===== src/rtl/fft_8point_ctrl_if.sv =====
// Handshake and address bus between the 8-point FFT sequencing controller
// and its neighbours (upstream source, datapath store, downstream sink).
interface fft_8point_ctrl_if;
  logic       in_valid;
  logic       in_ready;
  logic       wr_en;
  logic [2:0] wr_addr;
  logic       bf_en;
  logic [2:0] bf_addr_a;
  logic [2:0] bf_addr_b;
  logic [1:0] tw_idx;
  logic [1:0] stage;
  logic [2:0] rd_addr;
  logic       out_valid;
  logic       out_ready;
  logic       out_last;
  logic       busy;
  logic       done;

  modport master (
    input  in_valid, out_ready,
    output in_ready, wr_en, wr_addr, bf_en, bf_addr_a, bf_addr_b, tw_idx,
           stage, rd_addr, out_valid, out_last, busy, done
  );

  modport slave (
    output in_valid, out_ready,
    input  in_ready, wr_en, wr_addr, bf_en, bf_addr_a, bf_addr_b, tw_idx,
           stage, rd_addr, out_valid, out_last, busy, done
  );
endinterface


===== src/rtl/fft_8point_ctrl.sv =====
// Sequencer for an 8-point radix-2 DIT FFT: bit-reversed load, 3x4 butterfly
// schedule with twiddle indices, then natural-order unload. One frame at a time.
module fft_8point_ctrl (
  input  logic              clk,
  input  logic              clear,
  fft_8point_ctrl_if.master bus
);
  localparam int N     = 8;
  localparam int LOG2N = 3;

  localparam logic [1:0] S_LOAD   = 2'd0;
  localparam logic [1:0] S_CALC   = 2'd1;
  localparam logic [1:0] S_UNLOAD = 2'd2;

  localparam logic [3:0] LAST_SMP = 4'(N - 1);
  localparam logic [3:0] LAST_BF  = 4'(LOG2N * (N / 2) - 1);

  logic [1:0]       r_state;
  logic [3:0]       r_cnt;
  logic             r_done;

  logic             w_load;
  logic             w_calc;
  logic             w_unload;
  logic             w_hs_in;
  logic             w_hs_out;
  logic [1:0]       w_s;
  logic [1:0]       w_k;
  logic [LOG2N-1:0] w_addr_a;

  function automatic logic [LOG2N-1:0] bitrev3(input logic [LOG2N-1:0] i);
    return {i[0], i[1], i[2]};
  endfunction

  // Upper operand: start of the butterfly's group (groups are 2h wide) plus offset.
  function automatic logic [LOG2N-1:0] upper_addr(input logic [1:0] s, input logic [1:0] k);
    logic [2:0] h, pos, grp;
    h   = 3'd1 << s;
    pos = {1'b0, k} & (h - 3'd1);
    grp = {1'b0, k} >> s;
    return (grp << (s + 2'd1)) + pos;
  endfunction

  function automatic logic [1:0] twiddle(input logic [1:0] s, input logic [1:0] k);
    logic [2:0] h, pos, t;
    h   = 3'd1 << s;
    pos = {1'b0, k} & (h - 3'd1);
    t   = pos << (2'd2 - s);
    return t[1:0];
  endfunction

  assign w_load   = (r_state == S_LOAD);
  assign w_calc   = (r_state == S_CALC);
  assign w_unload = (r_state == S_UNLOAD);
  assign w_s      = r_cnt[3:2];
  assign w_k      = r_cnt[1:0];
  assign w_addr_a = upper_addr(w_s, w_k);

  assign bus.in_ready  = w_load & ~clear;
  assign w_hs_in       = bus.in_valid & bus.in_ready;
  assign w_hs_out      = w_unload & bus.out_ready;

  assign bus.wr_en     = w_hs_in;
  assign bus.wr_addr   = w_load ? bitrev3(r_cnt[2:0]) : 3'd0;
  assign bus.bf_en     = w_calc;
  assign bus.bf_addr_a = w_calc ? w_addr_a : 3'd0;
  assign bus.bf_addr_b = w_calc ? (w_addr_a + (3'd1 << w_s)) : 3'd0;
  assign bus.tw_idx    = w_calc ? twiddle(w_s, w_k) : 2'd0;
  assign bus.stage     = w_calc ? w_s : 2'd0;
  assign bus.rd_addr   = w_unload ? r_cnt[2:0] : 3'd0;
  assign bus.out_valid = w_unload;
  assign bus.out_last  = w_unload & (r_cnt == LAST_SMP);
  assign bus.busy      = w_calc | w_unload;
  assign bus.done      = r_done;

  // The counter restarts from zero at every state change.
  always_ff @(posedge clk or posedge clear) begin
    if (clear) begin
      r_state <= S_LOAD;
      r_cnt   <= 4'd0;
      r_done  <= 1'b0;
    end else begin
      r_done <= 1'b0;
      case (r_state)
        S_LOAD: begin
          if (w_hs_in) begin
            if (r_cnt == LAST_SMP) begin
              r_state <= S_CALC;
              r_cnt   <= 4'd0;
            end else begin
              r_cnt <= r_cnt + 4'd1;
            end
          end
        end
        S_CALC: begin
          if (r_cnt == LAST_BF) begin
            r_state <= S_UNLOAD;
            r_cnt   <= 4'd0;
          end else begin
            r_cnt <= r_cnt + 4'd1;
          end
        end
        S_UNLOAD: begin
          if (w_hs_out) begin
            if (r_cnt == LAST_SMP) begin
              r_state <= S_LOAD;
              r_cnt   <= 4'd0;
              r_done  <= 1'b1;
            end else begin
              r_cnt <= r_cnt + 4'd1;
            end
          end
        end
        default: begin
          r_state <= S_LOAD;
          r_cnt   <= 4'd0;
        end
      endcase
    end
  end
endmodule


===== src/flat_wrapper.sv =====
// flat-port wrapper written by rule: the top's interface ports become plain ports
module fft_8point_ctrl_flat 
  (clk, clear, bus_in_valid, bus_out_ready, bus_in_ready, bus_wr_en, bus_wr_addr, bus_bf_en, bus_bf_addr_a, bus_bf_addr_b, bus_tw_idx, bus_stage, bus_rd_addr, bus_out_valid, bus_out_last, bus_busy, bus_done);
  fft_8point_ctrl_if bus_i ();
  input  logic clk;
  input  logic clear;
  input wire logic [$bits(bus_i.in_valid)-1:0] bus_in_valid;
  input wire logic [$bits(bus_i.out_ready)-1:0] bus_out_ready;
  output wire logic [$bits(bus_i.in_ready)-1:0] bus_in_ready;
  output wire logic [$bits(bus_i.wr_en)-1:0] bus_wr_en;
  output wire logic [$bits(bus_i.wr_addr)-1:0] bus_wr_addr;
  output wire logic [$bits(bus_i.bf_en)-1:0] bus_bf_en;
  output wire logic [$bits(bus_i.bf_addr_a)-1:0] bus_bf_addr_a;
  output wire logic [$bits(bus_i.bf_addr_b)-1:0] bus_bf_addr_b;
  output wire logic [$bits(bus_i.tw_idx)-1:0] bus_tw_idx;
  output wire logic [$bits(bus_i.stage)-1:0] bus_stage;
  output wire logic [$bits(bus_i.rd_addr)-1:0] bus_rd_addr;
  output wire logic [$bits(bus_i.out_valid)-1:0] bus_out_valid;
  output wire logic [$bits(bus_i.out_last)-1:0] bus_out_last;
  output wire logic [$bits(bus_i.busy)-1:0] bus_busy;
  output wire logic [$bits(bus_i.done)-1:0] bus_done;
  assign bus_i.in_valid = bus_in_valid;
  assign bus_i.out_ready = bus_out_ready;
  assign bus_in_ready = bus_i.in_ready;
  assign bus_wr_en = bus_i.wr_en;
  assign bus_wr_addr = bus_i.wr_addr;
  assign bus_bf_en = bus_i.bf_en;
  assign bus_bf_addr_a = bus_i.bf_addr_a;
  assign bus_bf_addr_b = bus_i.bf_addr_b;
  assign bus_tw_idx = bus_i.tw_idx;
  assign bus_stage = bus_i.stage;
  assign bus_rd_addr = bus_i.rd_addr;
  assign bus_out_valid = bus_i.out_valid;
  assign bus_out_last = bus_i.out_last;
  assign bus_busy = bus_i.busy;
  assign bus_done = bus_i.done;
  fft_8point_ctrl u_core (.clk(clk), .clear(clear), .bus(bus_i));
endmodule

===== config.mk =====
export PLATFORM = asap7
export DESIGN_NAME = fft_8point_ctrl_flat
export DESIGN_NICKNAME = d
export VERILOG_FILES = /design/src/rtl/fft_8point_ctrl_if.sv /design/src/rtl/fft_8point_ctrl.sv /design/src/flat_wrapper.sv
export SDC_FILE = /design/constraint.sdc
export NUM_CORES = 1
export LEC_CHECK = 0
export BUFFER_PORTS_ARGS = -buffer_cell BUFx4_ASAP7_75t_R
export CORE_MARGIN = 3
export CORE_UTILIZATION = 54
export CORNER = TC
export CTS_BUF_LIST = BUFx4_ASAP7_75t_R BUFx8_ASAP7_75t_R BUFx16f_ASAP7_75t_R
export CTS_CLUSTER_SIZE = 16
export DETAILED_ROUTE_END_ITERATION = 10
export PLACE_DENSITY = 0.85
export RECOVER_POWER = 100
export SLEW_MARGIN = 20
export SYNTH_ARGS = -nofsm -noshare
export SYNTH_HDL_FRONTEND = slang
export SYNTH_SLANG_ARGS = --single-unit

===== constraint.sdc =====
# times in ps, capacitances in fF
create_clock -name clk -period 335 [get_ports clk]
set_input_delay 67 -clock clk [delete_from_list [all_inputs] [get_ports clk]]
set_output_delay 67 -clock clk [all_outputs]
set_load 1 [all_outputs]

==> impl_metrics.json, run 1 <==
{
  "outcome": "finished, final reports clean",
  "cts_tree": "built",
  "ys_seq_area_share_pct": 27.0,
  "peakVddDrop_uv": 6380,
  "synthToLayoutAreaGrowth_pct": 36.6,
  "ys_top_cells_by_area": "DFFASRHQNx1, AND3x1, AO21x1, BUFx6f, OA21x2",
  "min_path_type": "input pin to async pin",
  "clk_pin_slew_worst_paths_ps": 14,
  "clock-root-buffer": "BUFx4",
  "synth-main-ff-cell": "DFFASRHQNx1",
  "htree_levels": 1,
  "cpMaxStageDelayCell": "DFFASRHQNx1",
  "clockBufferDepth": 2,
  "drc": 0,
  "synth.cell_area_um2": 9.81,
  "timing.rr.end": "u_core.r_cnt[0]$_DFFE_PP0P_",
  "fp.dieW_um": 10.3,
  "cp_cell_sequence": "INVx4 -> AND4x1 -> AND2x2 -> BUFx4",
  "dpl.hpwl_um": 223,
  "finalHoldViolCount": 0,
  "cts-resized-gates": 0,
  "drtPass1Iterations": 2,
  "io_buffers": 26,
  "drtAntennaViolNets": 0,
  "ys_types": 27,
  "drt-initial-drc-count": 22,
  "die-area_um2": 105,
  "max_freq_mhz": 3110,
  "wl_per_cell_um": 1.97,
  "die_h_um": 10.3,
  "finalMaxSlewViolations": 0,
  "setup-violations-final": 0,
  "r2r_slack_ps": 100,
  "grt_max_degree": 12,
  "syn_inst": 81,
  "final.setup_skew_ps": 1.60,
  "cts_buffers": 3,
  "rsz0062_at_grt": "false",
  "antennaDiodeCount": 0,
  "track_usage_pct": 3.21,
  "cap_violations": 0,
  "post_synth.cell_area_avg_um2": 0.121,
  "gr-total-overflow": 0,
  "cts.sinks": 7,
  "wl_um": 282,
  "initial_core_util_pct": 61.6,
  "critPathMaxFanout": 7,
  "grt_pass1_vias": 800,
  "fp.coreArea_um2": 15.9,
  "critical-path-max-stage-delay_ps": 90,
  "netlist.top_cell.by_area": "DFFASRHQNx1",
  "r2r_start": "u_core.r_state[1]$_DFFE_PP0P_",
  "period_minus_slack_ps": 322,
  "grt_pass1_wl_um": 437,
  "critPathRequiredTime_ps": 268,
  "num-fill-cells": 86,
  "power_density_mw_per_mm2": 19900,
  "num_io_pins": 27,
  "vias": 892,
  "rows": 14,
  "start_kind": "flop",
  "end_kind": "output pin",
  "timing.final.crit_share_pct": 96.0,
  "cp.arrival_ps": 255,
  "synth_commonest_cells": "AND3x1, AO21x1, DFFASRHQNx1, OA21x2",
  "maxSlewHeadroom_pct": 75.0,
  "whs_ps": 43.3,
  "ys_warn_count": 1,
  "postCtsSetupBuffers": 0,
  "tightestPinTransition_ps": 80.1,
  "via_per_inst": 6.24,
  "place_congestion": 0.502,
  "async_flop_share_pct": 100,
  "reg2regPathDepth": 4,
  "clkLatencyLatePin_ps": 47,
  "synth-seq-cells": 7,
  "nNetsFinal": 120,
  "synth_top_area_share_pct": 27.0,
  "drive_above_1_share_pct": 47.8,
  "final.setup.tns_ps": 0,
  "hold_buffers": 0,
  "p_leak_nw": 12.8,
  "synth.most_common_cell": "AND3x1",
  "crit_type": "flop to output pin"
}
cell families (layout without fill, tap and decap cells):
group,Yosys count,after routing,synth area share (%)
other cells,1,7,0.446
buf+inv,16,44,14.4
simple gates,31,31,28.5
flops,7,7,27.0
compound gates,26,26,29.6
state kept, by name (all words and copies together), names as in the netlist:
signal and cells:
u_core.bus.done 1, u_core.r_cnt 4, u_core.r_state 2
worst max-delay path: cells and delay by family (launching register included):
| family | cells | cell delay (ps) |
|---|---|---|
| simple gates | 2 | 70 |
| buf+inv | 2 | 47 |
| flops | 1 | 90 |
routing by layer:
| layer | part of all wire, % | routed length, µm | vias to the layer above | GRT usage (%) |
|---|---|---|---|---|
| M7 | 0 | 0 | - | 0 |
| M6 | 0 | 0 | 0 | 0 |
| M5 | 3.5 | 10 | 0 | 1.01 |
| M4 | 19 | 53 | 15 | 3.14 |
| M3 | 45 | 126 | 71 | 5.90 |
| M2 | 33 | 92 | 463 | 5.78 |
| M1 | - | - | 343 | - |
power by group:
group | internal (mW) | switching [mW] | total (mW)
Sequential | 0.0354 | 0.0147 | 0.0501
Clock | 0.0212 | 0.0101 | 0.0313
Combinational | 0.0911 | 0.0944 | 0.186
Total | 0.148 | 0.119 | 0.267
worst max-delay path by stage:
stage          cells past startpoint  slack [ps]               end                          start
6_report                           4          13      bus_out_last    u_core.r_cnt[2]$_DFFE_PP0P_
3_5_place_dp                       4          61  bus_bf_addr_b[2]  u_core.r_state[1]$_DFFE_PP0P_
3_3_place_gp                       4          64  bus_bf_addr_b[2]  u_core.r_state[1]$_DFFE_PP0P_
4_1_cts                            4          10  bus_bf_addr_b[2]  u_core.r_state[1]$_DFFE_PP0P_
5_1_grt                            4           8      bus_out_last    u_core.r_cnt[2]$_DFFE_PP0P_
2_1_floorplan                      5          87  bus_bf_addr_b[1]  u_core.r_state[0]$_DFFE_PP0P_
cell type report:
cell class / count / area (µm²) / share of cell area (%)
sequential: 7 / 2.65 / 19.8
clock buffer: 4 / 0.408 / 3.05
tie: 7 / 0.306 / 2.29
tap: 28 / 0.816 / 6.09
multi-input combinational: 57 / 5.69 / 42.4
inverter: 10 / 0.539 / 4.03
timing repair buffer: 30 / 2.99 / 22.3
layout by cell type (no fill, tap or decap):
cell type,count
OAI22x1,2
OR2x2,2
OR4x1,1
AO21x1,9
INVx1,6
AND4x2,1
AND4x1,2
INVx2,2
NAND2x1,4
INVx4,1
AND2x2,3
BUFx4,30
AO22x2,2
AOI21x1,3
BUFx2,1
AO32x2,1
OA22x2,1
AOI211x1,1
AND3x1,11
NOR2x1,4
INVx3,1
OA211x2,1
BUFx3,3
TIEHIx1,7
DFFASRHQNx1,7
OA21x2,6
OR3x1,3
metrics by stage:
step / util (%) / total power [mW] / area, µm² / std cells / setup WS [ps]
after floorplan: - / 0.194 / 10.1 / 87 / 86.9
after global placement: 82.0 / 0.237 / 13.0 / 139 / 64.4
after detailed placement: 82.0 / 0.239 / 13.0 / 139 / 61.0
after CTS: 84.5 / 0.270 / 13.5 / 143 / 9.58
after global routing: 84.2 / 0.278 / 13.4 / 143 / 7.83
final: 84.2 / 0.267 / 13.4 / 143 / 13.3
Power figures use the tool's default switching activity.
==> inputs of run 2 (changes only) <==
==> constraint.sdc (replaced) <==
# times in ps, capacitances in fF
create_clock -name clk -period 390 [get_ports clk]
set_input_delay 78 -clock clk [delete_from_list [all_inputs] [get_ports clk]]
set_output_delay 78 -clock clk [all_outputs]
set_load 1 [all_outputs]
==> run 2 against run 1 <==
Net effect:
- critical path depth rose by 1
- final cell count fell by 0.70%
- non-clock buffer count fell by 1
- sequential power fell by 13%
- register-to-register slack improved by 29 ps
- design area fell by 1.4%
- sequential share of layout area rose by 0.28 points
- clock skew fell by 0.21 ps
- utilization fell by 1.2 points
- total power fell by 16%
- routed wire length fell by 2.5%
- largest cell class unchanged
==> impl_metrics.json, run 2 (same netlist as run 1, synthesis figures left out) <==
{
  "outcome": "finished, final reports clean",
  "end_kind": "output pin",
  "wl_um": 275,
  "rows": 14,
  "drtPass1Iterations": 2,
  "max_freq_mhz": 2770,
  "fp.coreArea_um2": 15.9,
  "final.setup_skew_ps": 1.39,
  "finalMaxSlewViolations": 0,
  "critPathRequiredTime_ps": 312,
  "regMostFlops": "u_core.r_cnt",
  "fin_util_pct": 83.0,
  "wl_per_cell_um": 1.94,
  "drtAntennaViolNets": 0,
  "grt_pass1_wl_um": 425,
  "htree_levels": 1,
  "drc": 0,
  "via_per_inst": 6.13,
  "antennaDiodeCount": 0,
  "peakVddDrop_uv": 5410,
  "p_leak_nw": 12.4,
  "pwr-share-comb_pct": 68.8,
  "r2r_start": "u_core.r_state[1]$_DFFE_PP0P_",
  "place_ws_ps": 99.6,
  "cap_violations": 0,
  "timing.final.crit_share_pct": 92.6,
  "clkPwrFrac_pct": 11.7,
  "track_usage_pct": 3.13,
  "switching_share_pct": 44.3,
  "layout_setup_ws_ps": 28.9,
  "drt-initial-drc-count": 10,
  "finalHoldViolCount": 0,
  "start_kind": "flop",
  "multi_input_area_um2": 5.69,
  "drive_above_1_share_pct": 43.9,
  "clockBufferDepth": 2,
  "nNetsFinal": 119,
  "cts.sinks": 7,
  "switching_power_mw": 0.0988,
  "period_minus_slack_ps": 361,
  "initial_core_util_pct": 61.6,
  "r2r_slack_ps": 129,
  "cts_tree": "built",
  "hold_buffers": 0,
  "rsz0062_at_grt": "false",
  "pwr-share-seq_pct": 19.5,
  "final.setup.tns_ps": 0,
  "die_h_um": 10.3,
  "mostFrequentLayoutCells": "BUFx4, AND3x1, INVx1",
  "maxSlewHeadroom_pct": 75.4,
  "synthToLayoutAreaGrowth_pct": 34.6,
  "fp.dieW_um": 10.3,
  "dpl.hpwl_um": 228,
  "num_io_pins": 27,
  "clk_pin_slew_worst_paths_ps": 13,
  "critPathMaxFanout": 10,
  "timing.rr.end": "u_core.r_cnt[3]$_DFFE_PP0P_",
  "final_common_cell": "BUFx4",
  "grt_pass1_vias": 799,
  "cts_buffers": 3,
  "clock-root-buffer": "BUFx4",
  "place_congestion": 0.498,
  "vias": 870,
  "reg2regPathDepth": 5,
  "largest_reg_flops": 4,
  "p_int_mw": 0.124,
  "die-area_um2": 105,
  "min_path_type": "input pin to async pin",
  "gr-total-overflow": 0,
  "clkLatencyLatePin_ps": 46,
  "tightestPinTransition_ps": 78.7,
  "crit_type": "flop to output pin",
  "io_buffers": 26,
  "register_area_um2": 2.65,
  "grt_max_degree": 13,
  "num-fill-cells": 90,
  "power_density_mw_per_mm2": 16900,
  "postCtsSetupBuffers": 0,
  "setup-violations-final": 0,
  "cts-resized-gates": 0,
  "cp.arrival_ps": 283
}
-- run 2: worst max path at each step --
stage / slack (ps) / from / to
4_1_cts: 49 / u_core.r_cnt[1]$_DFFE_PP0P_ / bus_out_last
3_5_place_dp: 100 / u_core.r_cnt[1]$_DFFE_PP0P_ / bus_out_last
2_1_floorplan: 131 / u_core.r_state[0]$_DFFE_PP0P_ / bus_bf_addr_b[1]
3_3_place_gp: 106 / u_core.r_cnt[1]$_DFFE_PP0P_ / bus_out_last
5_1_grt: 22 / u_core.r_state[0]$_DFFE_PP0P_ / bus_bf_addr_b[2]
6_report: 29 / u_core.r_state[0]$_DFFE_PP0P_ / bus_bf_addr_b[2]
-- run 2: metrics by stage --
step / instances / hold slack (ps) / total power, mW / cell area (µm²)
2_1_floorplan: 87 / 72.9 / 0.167 / 10.1
3_5_place_dp: 138 / 83.2 / 0.203 / 13.0
6_report: 142 / 54.0 / 0.223 / 13.2
4_1_cts: 142 / 54.2 / 0.230 / 13.4
3_3_place_gp: 138 / 83.8 / 0.201 / 13.0
5_1_grt: 142 / 55.5 / 0.233 / 13.2
-- run 2: worst max-delay path, stage by stage (launching register included) --
cell and delay (ps):
DFFASRHQNx1 60, INVx1 30, NAND2x1 34, INVx1 36, OA211x2 49, BUFx4 27
-- run 2: area by class of cell --
cell class / count / area share [%]
Sequential cell: 7 / 20.1
Multi-Input combinational cell: 57 / 43.0
Clock buffer: 4 / 3.09
Tie cell: 7 / 2.32
Timing Repair Buffer: 29 / 22.0
Inverter: 10 / 3.31
Tap cell: 28 / 6.18
-- run 2: power by group through the flow --
stage	combinational (mW)	sequential (mW)	clock (mW)
floorplan	0.129	0.0377	0
global placement	0.157	0.0447	0
detailed placement	0.158	0.0455	0
CTS	0.158	0.0452	0.0262
global route	0.161	0.0443	0.0270
finish	0.153	0.0435	0.0262
-- run 2: routing by layer --
layer	vias to the layer above	wire (µm)	share of wire [%]	global-route usage, %
M6	0	0	0	0
M2	437	84	31	5.46
M1	341	-	-	-
M5	0	8	2.9	0.633
M7	-	0	0	0
M3	80	125	45	5.87
M4	12	57	21	3.47
==> inputs of run 3 (changes only) <==
--- a/config.mk
+++ b/config.mk
@@ -5,7 +5,7 @@
 export SDC_FILE = /design/constraint.sdc
 export NUM_CORES = 1
 export LEC_CHECK = 0
-export BUFFER_PORTS_ARGS = -buffer_cell BUFx4_ASAP7_75t_R
+export BUFFER_PORTS_ARGS = -buffer_cell BUFx2_ASAP7_75t_R
 export CORE_MARGIN = 3
 export CORE_UTILIZATION = 54
 export CORNER = TC
==> run 3 against run 2 <==
Net effect:
- utilization is 4.8 points lower
- die area unchanged
- global-route usage fell by 0.13 points
- hold slack got worse by 5.4 ps
- non-clock buffer count did not move
- clock skew is 0.17 ps lower
- fmax is 1.7% higher
- critical path depth did not move
- combinational power is 9% lower
==> impl_metrics.json, run 3 (same netlist as run 1, synthesis figures left out) <==
{
  "outcome": "finished, final reports clean",
  "place_ws_ps": 105,
  "via_per_inst": 6.20,
  "mostFrequentLayoutCells": "BUFx2, AND3x1, INVx1, AO21x1",
  "cts_buffers": 3,
  "place_inst": 138,
  "peakVddDrop_uv": 5350,
  "drc": 0,
  "finalMaxSlewViolations": 0,
  "regMostFlops": "u_core.r_cnt",
  "grt_pass1_vias": 778,
  "postCtsSetupBuffers": 0,
  "fin_total_pwr_mw": 0.209,
  "fp.dieW_um": 10.3,
  "start_kind": "flop",
  "cts.sinks": 7,
  "die-area_um2": 105,
  "final.setup_skew_ps": 1.22,
  "rsz0062_at_grt": "false",
  "vias": 881,
  "wl_um": 264,
  "setup-violations-final": 0,
  "timing.final.crit_share_pct": 91.0,
  "cts_tree": "built",
  "finalHoldViolCount": 0,
  "cp.arrival_ps": 277,
  "whs_ps": 48.7,
  "num_io_pins": 27,
  "wl_m4_um": 54,
  "p_leak_nw": 10.3,
  "wl_m3_um": 121,
  "largest_reg_flops": 4,
  "clockBufferDepth": 2,
  "clk_pin_slew_worst_paths_ps": 13,
  "final.setup.tns_ps": 0,
  "nNetsFinal": 119,
  "timing.rr.end": "u_core.r_cnt[2]$_DFFE_PP0P_",
  "hold_buffers": 0,
  "maxSlewHeadroom_pct": 76.1,
  "tightestPinTransition_ps": 76.6,
  "end_kind": "output pin",
  "place_congestion": 0.509,
  "track_usage_pct": 3.00,
  "period_minus_slack_ps": 355,
  "die_h_um": 10.3,
  "wl_m2_um": 80,
  "layoutNonFillerInstCount": 142,
  "num-fill-cells": 108,
  "fp.coreArea_um2": 15.9,
  "critical-path-max-stage-delay_ps": 60,
  "clkLatencyLatePin_ps": 47,
  "critPathMaxFanout": 10,
  "cp_cell_sequence": "INVx1 -> NAND2x1 -> INVx1 -> OA211x2 -> BUFx2",
  "grt_pass1_wl_um": 405,
  "layout_setup_ws_ps": 35.1,
  "max_freq_mhz": 2820,
  "cap_violations": 0,
  "grt_max_degree": 13,
  "critPathMostFrequentCell": "INVx1",
  "synthToLayoutAreaGrowth_pct": 26.9,
  "crit_type": "flop to output pin",
  "rows": 14,
  "cp_num_buf_inv": 3,
  "drive_above_1_share_pct": 44.7,
  "io_buffers": 26,
  "final_common_cell": "BUFx2",
  "drtAntennaViolNets": 0,
  "cpMaxStageDelayCell": "DFFASRHQNx1",
  "power_density_mw_per_mm2": 16800,
  "drtPass1Iterations": 2,
  "r2r_start": "u_core.r_state[1]$_DFFE_PP0P_",
  "antennaDiodeCount": 0,
  "reg2regPathDepth": 5,
  "wl_per_cell_um": 1.86,
  "cts-resized-gates": 0,
  "critPathRequiredTime_ps": 312,
  "htree_levels": 1,
  "dpl.hpwl_um": 216,
  "min_path_type": "input pin to async pin",
  "cp_top_family": "buffers and inverters",
  "clock-root-buffer": "BUFx4",
  "drt-initial-drc-count": 29,
  "gr-total-overflow": 0,
  "r2r_slack_ps": 134,
  "critPathLaunch": "u_core.r_state[0]$_DFFE_PP0P_",
  "initial_core_util_pct": 61.6
}
[run 3: final cells by class]
type	count	area (µm²)	share of cell area, %
flip-flops and latches	7	2.65	21.3
well taps	28	0.816	6.56
clock buffers	4	0.408	3.28
tie cells	7	0.306	2.46
inverters	10	0.452	3.63
multi-input cells	57	5.69	45.7
repair buffers	29	2.13	17.1
[run 3: worst max-delay path by stage]
stage | end | cells after the start
global placement | bus_out_last | 4
CTS | bus_out_last | 4
finish | bus_bf_addr_b[2] | 5
detailed placement | bus_out_last | 4
floorplan | bus_bf_addr_b[1] | 5
global route | bus_bf_addr_b[2] | 5
[run 3: through the flow]
step / util [%] / cell area [µm²]
finish: 78.2 / 12.5
global route: 78.2 / 12.5
CTS: 79.2 / 12.6
detailed placement: 76.6 / 12.2
global placement: 76.6 / 12.2
floorplan: - / 10.1
[run 3: power by group]
part	internal, mW	leakage (nW)	total (mW)	switching [mW]
registers	0.0304	1.10	0.0431	0.0127
clock network	0.0182	0.477	0.0268	0.00860
logic	0.0623	8.76	0.139	0.0767
total	0.111	10.3	0.209	0.0980
[run 3: per-layer routing]
layer  global-route usage, %  share of wire, %  vias up
M7                         0                 0        -
M6                         0                 0        0
M5                     0.819               3.0        0
M4                      3.44                20       14
M3                      5.31                46       66
M2                      5.34                30      460
M1                         -                 -      341
